## src/rtl/v4_peak_detector.sv

```systemverilog
// -----------------------------------------------------------------------------
// package_settings / v4_peak_detector
//
// Purpose: detects pulses in the shaped output of a trapezoidal filter. Each
// pulse that rises above THRESHOLD produces one event: the peak amplitude,
// the timestamp of the peak sample, the time spent above threshold and a
// pileup flag. Events wait in a single output slot with a valid/ready
// handshake. Events that find the slot occupied are dropped and counted.
// After each event the detector ignores its input for a dead time.
//
// Ports:
//   clk            single clock
//   reset          asynchronous active-low reset
//   filt_data      signed filter sample, one per clk
//   evt_ready      consumer accepts the pending event
//   evt_valid      output slot holds an unconsumed event
//   evt_amplitude  peak value of the pulse
//   evt_time       timestamp of the peak sample
//   evt_width      samples above threshold, saturating at 255
//   evt_pileup     width exceeded MAX_WIDTH
//   lost_count     events dropped on a full slot, saturating
//   busy           detector is not idle
// -----------------------------------------------------------------------------
package package_settings;
  localparam int SIZE_FILTER_DATA = 16;
endpackage

module v4_peak_detector
  import package_settings::*;
#(
  parameter logic signed [SIZE_FILTER_DATA-1:0] THRESHOLD = 100,
  parameter int HOLDOFF   = 16,
  parameter int MAX_WIDTH = 64,
  parameter int TS_WIDTH  = 32
) (
  input  logic                               clk,
  input  logic                               reset,
  input  logic signed [SIZE_FILTER_DATA-1:0] filt_data,
  input  logic                               evt_ready,
  output logic                               evt_valid,
  output logic signed [SIZE_FILTER_DATA-1:0] evt_amplitude,
  output logic [TS_WIDTH-1:0]                evt_time,
  output logic [7:0]                         evt_width,
  output logic                               evt_pileup,
  output logic [15:0]                        lost_count,
  output logic                               busy
);

  // A zero dead time still spends one cycle in HOLD.
  localparam int          HOLD_LEN  = (HOLDOFF == 0) ? 1 : HOLDOFF;
  localparam logic [31:0] HOLD_LAST = 32'(HOLD_LEN - 1);

  typedef enum logic [1:0] {S_IDLE, S_RISE, S_FINISH, S_HOLD} state_t;

  state_t r_state;
  state_t w_state_next;

  // Input stage: each sample is registered together with the timestamp of
  // the edge that captured it, so the FSM sees sample and ts as a pair.
  logic signed [SIZE_FILTER_DATA-1:0] r_filt;
  logic [TS_WIDTH-1:0]                r_filt_ts;
  logic [TS_WIDTH-1:0]                r_ts;

  logic signed [SIZE_FILTER_DATA-1:0] r_peak;
  logic [TS_WIDTH-1:0]                r_peak_ts;
  logic [7:0]                         r_width;
  logic [31:0]                        r_hold_cnt;

  logic                               r_evt_valid;
  logic signed [SIZE_FILTER_DATA-1:0] r_evt_amplitude;
  logic [TS_WIDTH-1:0]                r_evt_time;
  logic [7:0]                         r_evt_width;
  logic                               r_evt_pileup;
  logic [15:0]                        r_lost_count;

  logic w_above;
  logic w_higher;
  logic w_hold_done;
  logic w_slot_free;
  logic w_load;
  logic w_drop;
  logic w_xfer;
  logic w_pileup;

  assign w_above     = (r_filt > THRESHOLD);
  assign w_higher    = (r_filt > r_peak);     // strict: ties keep earliest ts
  assign w_hold_done = (r_hold_cnt == HOLD_LAST);
  assign w_pileup    = (int'({24'd0, r_width}) > MAX_WIDTH);

  // State register
  always_ff @(posedge clk or negedge reset) begin
    if (!reset) begin
      r_state <= S_IDLE;
    end else begin
      r_state <= w_state_next;
    end
  end

  // Next-state logic
  always_comb begin
    w_state_next = r_state;
    unique case (r_state)
      S_IDLE:   if (w_above)     w_state_next = S_RISE;
      S_RISE:   if (!w_above)    w_state_next = S_FINISH;
      S_FINISH:                  w_state_next = S_HOLD;
      S_HOLD:   if (w_hold_done) w_state_next = S_IDLE;
      default:                   w_state_next = S_IDLE;
    endcase
  end

  // Output decode
  always_comb begin
    w_slot_free = !r_evt_valid || evt_ready;
    w_load      = (r_state == S_FINISH) && w_slot_free;
    w_drop      = (r_state == S_FINISH) && !w_slot_free;
    w_xfer      = r_evt_valid && evt_ready;
    busy        = (r_state != S_IDLE);
  end

  // Datapath and output slot
  always_ff @(posedge clk or negedge reset) begin
    if (!reset) begin
      r_ts            <= '0;
      r_filt          <= '0;
      r_filt_ts       <= '0;
      r_peak          <= '0;
      r_peak_ts       <= '0;
      r_width         <= '0;
      r_hold_cnt      <= '0;
      r_evt_valid     <= 1'b0;
      r_evt_amplitude <= '0;
      r_evt_time      <= '0;
      r_evt_width     <= '0;
      r_evt_pileup    <= 1'b0;
      r_lost_count    <= '0;
    end else begin
      r_ts      <= r_ts + 1'b1;
      r_filt    <= filt_data;
      r_filt_ts <= r_ts;

      unique case (r_state)
        S_IDLE: begin
          if (w_above) begin
            r_peak    <= r_filt;
            r_peak_ts <= r_filt_ts;
            r_width   <= 8'd1;
          end
        end
        S_RISE: begin
          if (w_above) begin
            if (r_width != 8'hFF) r_width <= r_width + 8'd1;
            if (w_higher) begin
              r_peak    <= r_filt;
              r_peak_ts <= r_filt_ts;
            end
          end
        end
        S_FINISH: begin
          r_hold_cnt <= '0;
        end
        S_HOLD: begin
          r_hold_cnt <= w_hold_done ? 32'd0 : r_hold_cnt + 32'd1;
        end
        default: ;
      endcase

      // A load in the same cycle as a transfer keeps valid high with new data.
      if (w_load) begin
        r_evt_valid     <= 1'b1;
        r_evt_amplitude <= r_peak;
        r_evt_time      <= r_peak_ts;
        r_evt_width     <= r_width;
        r_evt_pileup    <= w_pileup;
      end else if (w_xfer) begin
        r_evt_valid <= 1'b0;
      end

      if (w_drop && (r_lost_count != 16'hFFFF)) begin
        r_lost_count <= r_lost_count + 16'd1;
      end
    end
  end

  assign evt_valid     = r_evt_valid;
  assign evt_amplitude = r_evt_amplitude;
  assign evt_time      = r_evt_time;
  assign evt_width     = r_evt_width;
  assign evt_pileup    = r_evt_pileup;
  assign lost_count    = r_lost_count;

endmodule

```

## config.mk

```make
export PLATFORM = ihp-sg13g2
export DESIGN_NAME = v4_peak_detector
export DESIGN_NICKNAME = d
export VERILOG_FILES = /design/src/rtl/v4_peak_detector.sv
export SDC_FILE = /design/constraint.sdc
export NUM_CORES = 1
export LEC_CHECK = 0
export BUFFER_PORTS_ARGS = -buffer_cell sg13g2_buf_2
export CORE_AREA = 22 22 273 276
export DETAILED_ROUTE_END_ITERATION = 7
export DIE_AREA = 0 0 295 298
export MAX_ROUTING_LAYER = Metal4
export PLACE_DENSITY = 0.48
export SYNTH_ARGS = -nofsm -noshare
export SYNTH_HDL_FRONTEND = slang
export SYNTH_SLANG_ARGS = --single-unit
```

## constraint.sdc

```tcl
create_clock -name clk -period 1.79 [get_ports clk]
set_clock_uncertainty 0.05 [all_clocks]
set_input_delay 0.179 -clock clk [delete_from_list [all_inputs] [get_ports clk]]
set_output_delay 0.179 -clock clk [all_outputs]
set_load 0.005 [all_outputs]
```

==> results by group, run 1 <==
Run status
  • Status: completed

CTS
  • TritonCTS clock tree: done
  • Sink Count: 244
  • Clock Path Buffers: 3
  • Clock Tree Root: buf_8
  • Clock latency on the worst-skew pair: 0.30 ns
  • H-tree levels: 3
  • TritonCTS Buffers: 40
  • Clock transition at the registers of the reported paths: 0.02 ns

Route
  • Post-route ant nets: 0
  • WL Metal3: 19400 um
  • WL/cell: 30.1 um
  • Wire length on Metal2: 23400 um
  • Vias: 9275
  • TritonRoute pass-1 iters: 4
  • Total Wirelength: 43200 um
  • Metal4 routed WL: 397 um
  • DRC: 0
  • Drt first-iter violations: 465
  • Via density: 6.46

Pwr
  • Combinational Power Share: 14.3%
  • Max rail drop VDD: 8700 uV
  • Clk pwr share: 31.2%
  • Sw power: 3.03 mW
  • Total Power: 14.7 mW
  • Sw frac: 20.5%
  • Seq pwr share: 54.5%
  • Lkg Pwr: 2530 nW
  • Pwr Density: 584 nW/um^2
  • Internal power: 11.7 mW

Floorplan
  • Die height: 298 um
  • Die area: 87900 um^2
  • Row count: 67
  • Die W: 295 um
  • Core area: 63500 um^2
  • Num tapcells: 0
  • IO Pins: 94
  • Starting density of the core: 34.4%

Global route
  • Largest net degree at the start of global routing: 9
  • Total congestion overflow: 0
  • Vias in the first global route: 9747
  • Gr usage total: 8.88%
  • First-pass GRT wire length: 67200 um
  • Antenna violations before repair: 0

STA
  • Final Critical Period: 1.64 ns
  • Final Slew Violations: 0
  • Final Hold Fails: 0
  • Setup Viol. Count Final: 0
  • Worst hold slack: 0.0608 ns
  • RSZ-0062 raised after global routing: no
  • Pins over their fanout limit: 0
  • Period utilisation layout: 91.8%
  • Rel. slew slack: 89.8%
  • Setup ws final: 0.147 ns
  • TNS Setup: 0 ns
  • Slew of the pin with the lowest slew margin: 0.257 ns
  • Fmax: 609 MHz

Cells and area
  • Multi-input logic area: 8270 um^2
  • Synth-to-Final Area Change: 15.4%
  • Util after Layout: 39.7%
  • # nets final: 1454
  • Share of cells above drive strength 1: 13.0%
  • Register Area: 12000 um^2
  • FILL cells: 3906
  • # diodes: 0

Placed design
  • Place WS: 0.0765 ns
  • Final Wtd Congestion: 0.586
  • Post-DP HPWL: 32600 um
  • Port bufs: 93

Synthesis
  • Synth top area share: 54.7%
  • Distinct cells, synth: 32
  • Synth warnings: 1
  • Post-synth top cells: dfrbpq_1, nand3_1, inv_1
  • Syn Nets: 1229
  • Top_reg_cell synth: dfrbpq_1
  • Syn avg cell area: 18.0 um^2
  • Sequential fraction of the synthesis area: 54.7%
  • Largest area contributor in the netlist: dfrbpq_1
  • Most common cell in the synthesized netlist: dfrbpq_1
  • Yosys reg bits: 244
  • Cell Area, Synth: 21800 um^2
  • Area contributors post-synth: dfrbpq_1, mux2_1, nand3_1
  • Gate Count Post-Synth: 1210

Setup path
  • CP required: 1.91 ns
  • Crit path kind: reg -> reg
  • Startpoint class of the critical path: register
  • CP endpoint kind: register
  • Worst EP arrival: 1.76 ns
  • Crit Path Max Fanout: 5

Min path
  • Worst hold path class: in -> reg

Flow run
  • MaxCap Viol Count: 0
[per-layer routing]
layer	track usage, %	share of wire (%)	vias up
Metal1	-	-	4944
Metal2	15.6	54	4244
Metal3	10.6	45	87
Metal4	0	0.92	0
Metal5	-	0	-
[area by class of cell]
type	instances	share of cell area, %
flip-flops and latches	244	47.4
inverters	100	2.16
multi-input cells	740	32.8
clock inverters	1	0.0432
repair buffers	309	11.0
clock buffers	41	6.60
[path summary, 6_finish.rpt]
kind	slack [ns]	cells after the start	startpoint	endpoint
hold reg to reg	0.16	0	r_ts[15]	r_filt_ts[15]
setup / recovery	0.15	7	r_ts[8]	r_ts[25]
setup reg to reg	0.15	7	r_ts[8]	r_ts[25]
hold / removal	0.06	3	evt_ready	evt_valid
max in group asynchronous	0.98	4	reset	evt_amplitude[1]
min in group asynchronous	0.23	2	reset	r_width[7]
[metrics by stage]
stage               cells  instance area, um^2
global route         1435                25200
finish               1435                25200
global placement     1371                23200
CTS                  1430                25200
detailed placement   1372                23200
floorplan            1210                21800
[sequential cells by signal (all words and copies together) (netlist names)]
signal and flops:
lost_count 16, r_peak_ts 32, r_width 8, evt_valid 1, r_state 2, evt_pileup 1, r_hold_cnt 32, r_peak 16
evt_amplitude 16, evt_time 32, r_filt 16, evt_width 8, r_filt_ts 32, r_ts 32
[cells in the final DEF (no fill, tap or decap), types with 6 or more instances in the layout]
cell,netlist,layout
nor3_1,68,68
xnor2_1,36,36
and3_1,48,48
a21o_1,9,9
nor2b_1,12,12
nand3_1,127,127
buf_16,0,32
nand2_1,52,52
buf_2,27,123
mux2_1,66,66
dfrbpq_1,244,244
buf_8,3,16
nor2_1,33,32
xor2_1,17,17
inv_1,100,100
nor4_1,13,13
o21ai_1,41,41
and2_1,6,6
and4_1,9,9
dlygate4sd3_1,0,16
nand4_1,71,71
nand2b_1,21,21
a221oi_1,49,49
a22oi_1,24,24
buf_1,88,158
a21oi_1,18,18
[repair_timing]
item	4_1_cts	5_1_grt
setup buffers	0	5
gates resized for setup	0	3
hold endpoints to repair	16	0
hold buffers	16	0
setup endpoints to repair	0	40
[worst max-delay path, cell delays in order, from the launching register on]
cell and delay (ns):
dfrbpq_1 0.23, nand4_1 0.20, or3_2 0.24, nor3_2 0.16, nand4_1 0.23, nor3_2 0.18, nand3_1 0.13, xnor2_1 0.11
[kinds of logic after synthesis]
family	Yosys count	share of synthesized area, %
simple gates	480	21.4
flops	244	54.7
buf+inv	226	7.40
compound gates	141	7.42
mux	66	5.48
xor+xnor	53	3.52
[power groups by stage]
stage,Sequential (mW),Clock (mW),Combinational [mW]
floorplan,7.97,0,1.37
finish,8.02,4.60,2.10
global placement,8.08,0,2.10
detailed placement,8.09,0,2.12
CTS,8.03,4.67,2.14
global route,8.07,4.88,2.35
(Power assumes the default switching activity.)
==> inputs of run 2 (changes only) <==
==> config.mk (replaced) <==
export PLATFORM = ihp-sg13g2
export DESIGN_NAME = v4_peak_detector
export DESIGN_NICKNAME = d
export VERILOG_FILES = /design/src/rtl/v4_peak_detector.sv
export SDC_FILE = /design/constraint.sdc
export NUM_CORES = 1
export LEC_CHECK = 0
export ABC_AREA = 1
export BUFFER_PORTS_ARGS = -buffer_cell sg13g2_buf_2
export CORE_AREA = 22 22 251 254
export DETAILED_ROUTE_END_ITERATION = 7
export DIE_AREA = 0 0 273 276
export MAX_ROUTING_LAYER = Metal4
export PLACE_DENSITY = 0.49
export SYNTH_ARGS = -nofsm -noshare
export SYNTH_HDL_FRONTEND = slang
export SYNTH_SLANG_ARGS = --single-unit
==> run 2 against run 1 <==
  * The run now ends with negative setup slack unresolved
  * Largest power group unchanged
  * Sequential power increased by 5.6%
  * Critical path depth increased by 22
  * Hold slack improved by 0.023 ns
  * Clock power decreased by 1%
  * Count of clock-buffer cells in the layout unchanged
  * Die area decreased by 14%
  * First-iteration DRC count decreased by 43%
  * Via count decreased by 22%
  * Critical endpoint is now r_ts[2]
  * Area after synthesis decreased by 17%
  * Global-route usage decreased by 1.2 points
  * Core utilization increased by 5.5 points
==> results by group, run 2 <==
Synthesis
  • Compound-gate portion of the synthesized area: 5.86% (-1.6 points)
  • Top_reg_cell synth: dfrbpq_1
  • Main combinational cell family by area after synthesis: simple AND/OR/NAND/NOR gates
  • Synth warnings: 1 (unchanged)
  • Largest area contributor in the netlist: dfrbpq_1
  • Syn avg cell area: 20.1 um^2 (+11%)
  • Most common cell in the synthesized netlist: dfrbpq_1
  • Xor/xnor share of the synthesized area: 3.14% (-0.39 points)
  • Post-synth top cells: dfrbpq_1, inv_1, nand2_1
  • Synth top area share: 66.2% (+11 points)
  • Gate Count Post-Synth: 898 (-26%)
  • Yosys reg bits: 244 (unchanged)
  • Cell Area, Synth: 18000 um^2 (-17%)
  • Distinct cells, synth: 25 (-22%)
  • Post-synthesis simple-gate area fraction: 13.7% (-7.7 points)
  • Post-synthesis mux area share: 6.43% (+0.95 points)
  • Sequential fraction of the synthesis area: 66.2% (+11 points)
  • Syn Nets: 917 (-25%)
  • Area contributors post-synth: dfrbpq_1, mux2_1, nand2_1

Placed design
  • Final Wtd Congestion: 0.607 (+3.5%)
  • Placed cells: 1161 (-15%)
  • Post-DP HPWL: 22600 um (-31%)
  • Port bufs: 93 (unchanged)

Cells and area
  • Most frequent cells in the layout: buf_1, dfrbpq_1, buf_2
  • Non-Filler Instances: 1327 (-7.5%)
  • Share of cells above drive strength 1: 21.9% (+8.9 points)
  • # nets final: 1346 (-7.4%)
  • Register Area: 12000 um^2 (+0.12%)
  • FILL cells: 3062 (-22%)
  • # diodes: 0 (unchanged)
  • Multi-input logic area: 5490 um^2 (-34%)
  • Synth-to-Final Area Change: 32.1%
  • Commonest non-fill, non-tap cell in the layout: buf_1

Global route
  • Metal3 Usage GRT: 8.72% (-1.9 points)
  • Vias in the first global route: 7872 (-19%)
  • Antenna violations before repair: 0 (unchanged)
  • Largest net degree at the start of global routing: 9 (unchanged)
  • Metal2 Usage GRT: 14.2% (-1.4 points)
  • Gr usage total: 7.73% (-1.2 points)
  • Most Crowded Layer GR: Metal2
  • First-pass GRT wire length: 50600 um (-25%)
  • Total congestion overflow: 0 (unchanged)
  • Metal4 Use GR: 0% (unchanged)

Setup path
  • Startpoint class of the critical path: register
  • CP endpoint kind: register
  • Worst reg2reg startpoint: r_ts[1]
  • Largest stage delay, worst path: 0.19 ns (-0.05 ns)
  • Top cell by count, worst path: buf_1
  • Family with the most delay on the worst path: buffers and inverters
  • Worst EP arrival: 2.37 ns (+0.61 ns)
  • Crit path kind: reg -> reg
  • Crit Path Max Fanout: 2 (-3)
  • Bufs and invs on worst path: 27 (+27)
  • Crit path from: r_ts[1]
  • Critical path's slowest cell: dfrbpq_2
  • CP required: 1.90 ns (about the same)

Run status
  • Status: finished with violations
  • Failing checks: negative setup slack

Pwr
  • Lkg Pwr: 1970 nW (-22%)
  • Max rail drop VDD: 14200 uV (+63%)
  • Pwr Density: 653 nW/um^2 (+12%)

STA
  • Final Critical Period: 2.26 ns (+0.617 ns)
  • Setup Viol. Count Final: 73 (+73)
  • Fmax: 443 MHz (-27%)
  • RSZ-0062 raised after global routing: yes
  • Pins over their fanout limit: 0 (unchanged)
  • Slew of the pin with the lowest slew margin: 0.252 ns (-0.00464 ns)
  • Rel. slew slack: 89.9% (+0.18 points)
  • Setup ws final: -0.469 ns (-0.617 ns)
  • TNS Setup: -11.61 ns (-11.61 ns)
  • Final Slew Violations: 0 (unchanged)
  • Final Hold Fails: 0 (unchanged)
  • Period utilisation layout: 126% (+34 points)

CTS
  • TritonCTS Buffers: 40 (unchanged)
  • Clock latency on the worst-skew pair: 0.29 ns (about the same)
  • H-tree levels: 3 (unchanged)
  • Clock Path Buffers: 3 (unchanged)
  • Clock Tree Root: buf_8
  • Sink Count: 244 (unchanged)
  • Clock transition at the registers of the reported paths: 0.02 ns (about the same)
  • TritonCTS clock tree: done

Route
  • WL/cell: 24.0 um (-20%)
  • Via density: 5.47 (-15%)
  • Total Wirelength: 31900 um (-26%)
  • Post-route ant nets: 0 (unchanged)
  • TritonRoute pass-1 iters: 4 (unchanged)
  • Drt first-iter violations: 265 (-43%)
  • Vias: 7262 (-22%)
  • DRC: 0 (unchanged)

Floorplan
  • Starting density of the core: 34.3% (-0.15 points)
  • Num tapcells: 0 (unchanged)
  • Die height: 276 um (-7.4%)
  • IO Pins: 94 (unchanged)
  • Core area: 52700 um^2 (-17%)
  • Row count: 61 (-9.0%)
  • Die W: 273 um (-7.5%)
  • Die area: 75300 um^2 (-14%)

Min path
  • Worst hold path class: in -> reg
  • Min-delay src: evt_ready

Flow run
  • MaxCap Viol Count: 0 (unchanged)
-- run 2: cell types whose count changed after synthesis, sizes merged, moves of 21 or more --
cell	change
and3	-48
buf	-103
a221oi	-48
nand3	-90
nand4	-49
nor2	+25
inv	+22
a22oi	-21
nand2	+73
nor3	-55
o21ai	+41
-- run 2: worst paths after layout --
path                                 end  slack, ns  cells past startpoint
setup / recovery                 r_ts[2]      -0.47                     29
hold / removal                 evt_valid       0.08                      3
setup reg to reg                 r_ts[2]      -0.47                     29
hold reg to reg            r_filt_ts[27]       0.15                      0
max in group asynchronous    evt_time[3]       1.02                      4
min in group asynchronous   evt_time[19]       0.13                      1
-- run 2: kinds of logic (layout without fill, tap and decap cells) --
kind of cell,after synthesis,count (layout)
compound gates,115,115
flops,244,244
simple gates,291,291
mux,64,64
xor+xnor,39,39
buf+inv,145,574
-- run 2: layer usage --
metal | vias up | wire, um | share of wire [%]
Metal3 | 42 | 13300 | 42
Metal4 | 0 | 201 | 0.63
Metal5 | - | 0 | 0
Metal2 | 3226 | 18400 | 58
Metal1 | 3994 | - | -
-- run 2: layout make-up --
type	count	share of cell area (%)
clock buffer	41	6.98
clock inverter	1	0.0457
inverter	122	2.95
multi-input combinational	509	23.0
sequential	244	50.2
timing repair buffer	410	16.8
-- run 2: timing repair --
action / 4_1_cts / 5_1_grt
endpoints found under the hold margin: 16 / 0
resized for setup: 56 / 68
hold buffers: 16 / 0
pin swaps: 9 / 27
setup endpoints to repair: 79 / 108
setup buffers: 167 / 61
-- run 2: tightest hold or removal path, stage by stage --
cell and delay, ns:
buf_2 0.06, nand2b_1 0.09, nand2_1 0.05
-- run 2: report_power, final --
group,switching [mW],total (mW),internal (mW)
Sequential,0.250,8.47,8.22
Clock,1.57,4.54,2.97
Combinational,1.25,2.55,1.30
-- run 2: stage by stage --
stage / hold WS [ns] / instance area, um^2 / worst slack (ns) / utilization (%) / total power, mW
global route: 0.0574 / 23800 / -0.599 / 45.2 / 16.2
floorplan: 0.141 / 18100 / -0.458 / - / 9.66
detailed placement: 0.144 / 20400 / -0.372 / 38.7 / 10.7
global placement: 0.150 / 20400 / -0.313 / 38.7 / 10.7
finish: 0.0839 / 23800 / -0.469 / 45.2 / 15.6
CTS: 0.0574 / 23400 / -0.351 / 44.4 / 15.6
==> inputs of run 3 (changes only) <==
--- a/config.mk
+++ b/config.mk
@@ -6,12 +6,12 @@
 export NUM_CORES = 1
 export LEC_CHECK = 0
 export ABC_AREA = 1
-export BUFFER_PORTS_ARGS = -buffer_cell sg13g2_buf_2
 export CORE_AREA = 22 22 251 254
 export DETAILED_ROUTE_END_ITERATION = 7
 export DIE_AREA = 0 0 273 276
+export DONT_BUFFER_PORTS = 1
 export MAX_ROUTING_LAYER = Metal4
-export PLACE_DENSITY = 0.49
+export PLACE_DENSITY = 0.47
 export SYNTH_ARGS = -nofsm -noshare
 export SYNTH_HDL_FRONTEND = slang
 export SYNTH_SLANG_ARGS = --single-unit
==> run 3 against run 2 <==
  * The run ends with negative hold slack, negative setup slack unresolved
  * Core utilization decreased by 3.0 points
  * Cell area decreased by 6.7%
  * Total power decreased by 2.5%
  * Cell count decreased by 13%
  * Count of clock-buffer cells in the layout unchanged
  * Global-route usage decreased by 0.38 points
  * Routed wire length decreased by 6.1%
  * Worst setup slack improved by 0.017 ns
  * Largest power group unchanged
==> results by group, run 3 (synthesis results as in run 2) <==
Global route
  • Total congestion overflow: 0 (unchanged)
  • Vias in the first global route: 7269 (-7.7%)
  • Gr usage total: 7.34% (-0.38 points)
  • Antenna violations before repair: 0 (unchanged)
  • Largest net degree at the start of global routing: 245 (+236)
  • First-pass GRT wire length: 47300 um (-6.4%)

STA
  • Rel. slew slack: 78.7% (-11 points)
  • Worst hold slack: -0.0268 ns (-0.111 ns)
  • Final Critical Period: 2.24 ns (-0.0166 ns)
  • Slew of the pin with the lowest slew margin: 0.534 ns (+0.282 ns)
  • Period utilisation layout: 125% (-0.93 points)
  • Fmax: 446 MHz (+0.74%)
  • Final Hold Fails: 5 (+5)
  • Final Slew Violations: 0 (unchanged)
  • Setup ws final: -0.453 ns (+0.0166 ns)
  • RSZ-0062 raised after global routing: yes
  • Setup Viol. Count Final: 73 (unchanged)
  • Pins over their fanout limit: 0 (unchanged)

CTS
  • TritonCTS Buffers: 40 (unchanged)
  • Sink Count: 244 (unchanged)
  • Clock transition at the registers of the reported paths: 0.02 ns (about the same)
  • Clock Path Buffers: 3 (unchanged)
  • Clock latency on the worst-skew pair: 0.29 ns (about the same)
  • Clock Tree Root: buf_8
  • TritonCTS clock tree: done
  • H-tree levels: 3 (unchanged)

Route
  • WL/cell: 25.8 um (+7.4%)
  • Vias: 6621 (-8.8%)
  • TritonRoute pass-1 iters: 4 (unchanged)
  • Via density: 5.71 (+4.3%)
  • Total Wirelength: 29900 um (-6.1%)
  • DRC: 0 (unchanged)
  • Drt first-iter violations: 184 (-31%)
  • Post-route ant nets: 0 (unchanged)

Placed design
  • Place WS: -0.418 ns (-0.0464 ns)
  • Placed cells: 1015 (-13%)
  • Post-DP HPWL: 19500 um (-14%)
  • Placed Area: 19100 um^2 (-6.5%)
  • Final Wtd Congestion: 0.607 (about the same)
  • Port bufs: 0 (-100%)

Floorplan
  • Die area: 75300 um^2 (unchanged)
  • IO Pins: 94 (unchanged)
  • Num tapcells: 0 (unchanged)
  • Core area: 52700 um^2 (unchanged)
  • Die height: 276 um (unchanged)
  • Starting density of the core: 34.3% (unchanged)
  • Row count: 61 (unchanged)
  • Die W: 273 um (unchanged)

Setup path
  • CP endpoint kind: register
  • CP required: 1.90 ns (about the same)
  • Crit Path Max Fanout: 6 (+4)
  • Worst EP arrival: 2.36 ns (about the same)
  • Startpoint class of the critical path: register
  • Crit path kind: reg -> reg

Cells and area
  • # diodes: 0 (unchanged)
  • FILL cells: 3081 (+0.62%)
  • Synth-to-Final Area Change: 23.3%
  • Non-Filler Instances: 1160 (-13%)
  • Commonest non-fill, non-tap cell in the layout: dfrbpq_1
  • Util after Layout: 42.2% (-3.0 points)
  • Post-route cell area: 22300 um^2 (-6.7%)
  • Most frequent cells in the layout: dfrbpq_1, buf_1, inv_1
  • # nets final: 1179 (-12%)
  • Share of cells above drive strength 1: 13.9% (-8.0 points)

Pwr
  • Combinational Power Share: 14.0% (-2.4 points)
  • Internal power: 12.3 mW (-1.9%)
  • Sw frac: 19.1% (-0.56 points)
  • Sw power: 2.90 mW (-5.3%)
  • Total Power: 15.2 mW (-2.5%)
  • Clk pwr share: 29.9% (+0.7 points)
  • Pwr Density: 682 nW/um^2 (+4.4%)
  • Max rail drop VDD: 30300 uV (+110%)
  • Lkg Pwr: 2060 nW (+4.3%)
  • Seq pwr share: 56.1% (+1.7 points)

Flow run
  • MaxCap Viol Count: 0 (unchanged)

Min path
  • Worst hold path class: in -> async

Run status
  • Failing checks: negative hold slack, negative setup slack
  • Status: finished with violations
## run 3: cell count changes in the layout (fill, tap and decap cells not counted), sizes merged
cell / previous run / this run
buf: 435 / 267
dlygate4sd3: 16 / 17
## run 3: worst paths after layout
check	from	end	slack [ns]	depth (start not counted)
setup / recovery	r_ts[1]	r_ts[28]	-0.45	21
hold / removal	reset	evt_amplitude[10]	-0.03	0
setup reg to reg	r_ts[1]	r_ts[28]	-0.45	21
hold reg to reg	r_ts[21]	r_filt_ts[21]	0.15	0
max in group asynchronous	reset	r_filt[8]	1.31	0
min in group clk	r_ts[21]	r_filt_ts[21]	0.15	0
## run 3: per-layer routing
layer   share of wire [%]  GRT usage, %  up-vias  wire (um)
Metal4               0.90         0.165        0        270
Metal2                 55          13.0     2894      16600
Metal1                  -             -     3671          -
Metal3                 44          8.59       56      13100
Metal5                  0             -        -          0
## run 3: power by group through the flow
stage               Sequential [mW]  Combinational [mW]  Clock [mW]
finish                         8.52                2.12        4.54
global route                   8.59                2.39        4.82
CTS                            8.53                2.12        4.64
detailed placement             8.58                1.84           0
global placement               8.58                1.83           0
floorplan                      8.46                1.20           0
## run 3: layout make-up
class                   instances  area, um^2  share of cell area [%]
clock buffers                  41        1660                    7.48
clock inverters                 1        10.9                  0.0489
inverters                     122         689                    3.10
multi-input cells             509        5440                    24.4
flip-flops and latches        244       12000                    53.8
repair buffers                243        2480                    11.2
## run 3: worst max-delay path, cell delays in order (launching register included)
cell and delay, ns:
dfrbpq_2 0.18, nand2_2 0.06, nor2b_2 0.07, nand2_2 0.07
nor2b_2 0.07, buf_1 0.09, nand2_2 0.05, nor2b_2 0.06
nand2_2 0.06, nor2b_2 0.06, nand2_2 0.06, nor2b_2 0.05
nand3_1 0.11, nor3_2 0.14, nand4_1 0.12, buf_2 0.11
nor3_2 0.12, nand4_1 0.10, buf_2 0.11, nor3_2 0.17
buf_1 0.12, xor2_1 0.09
## run 3: through the flow
step           TNS (ns)  hold slack, ns
3_3_place_gp     -12.83           0.152
5_1_grt          -24.18          0.0645
3_5_place_dp     -16.93           0.148
4_1_cts           -8.91           0.110
6_report          -7.99         -0.0268
2_1_floorplan     -5.16           0.141
## run 3: what timing repair did
action,4_1_cts,5_1_grt
resized for setup,44,56
pin swaps,13,28
setup buffers,107,25
gates cloned,0,0
setup endpoints to repair,75,102
endpoints found under the hold margin,17,0
hold buffers,17,0
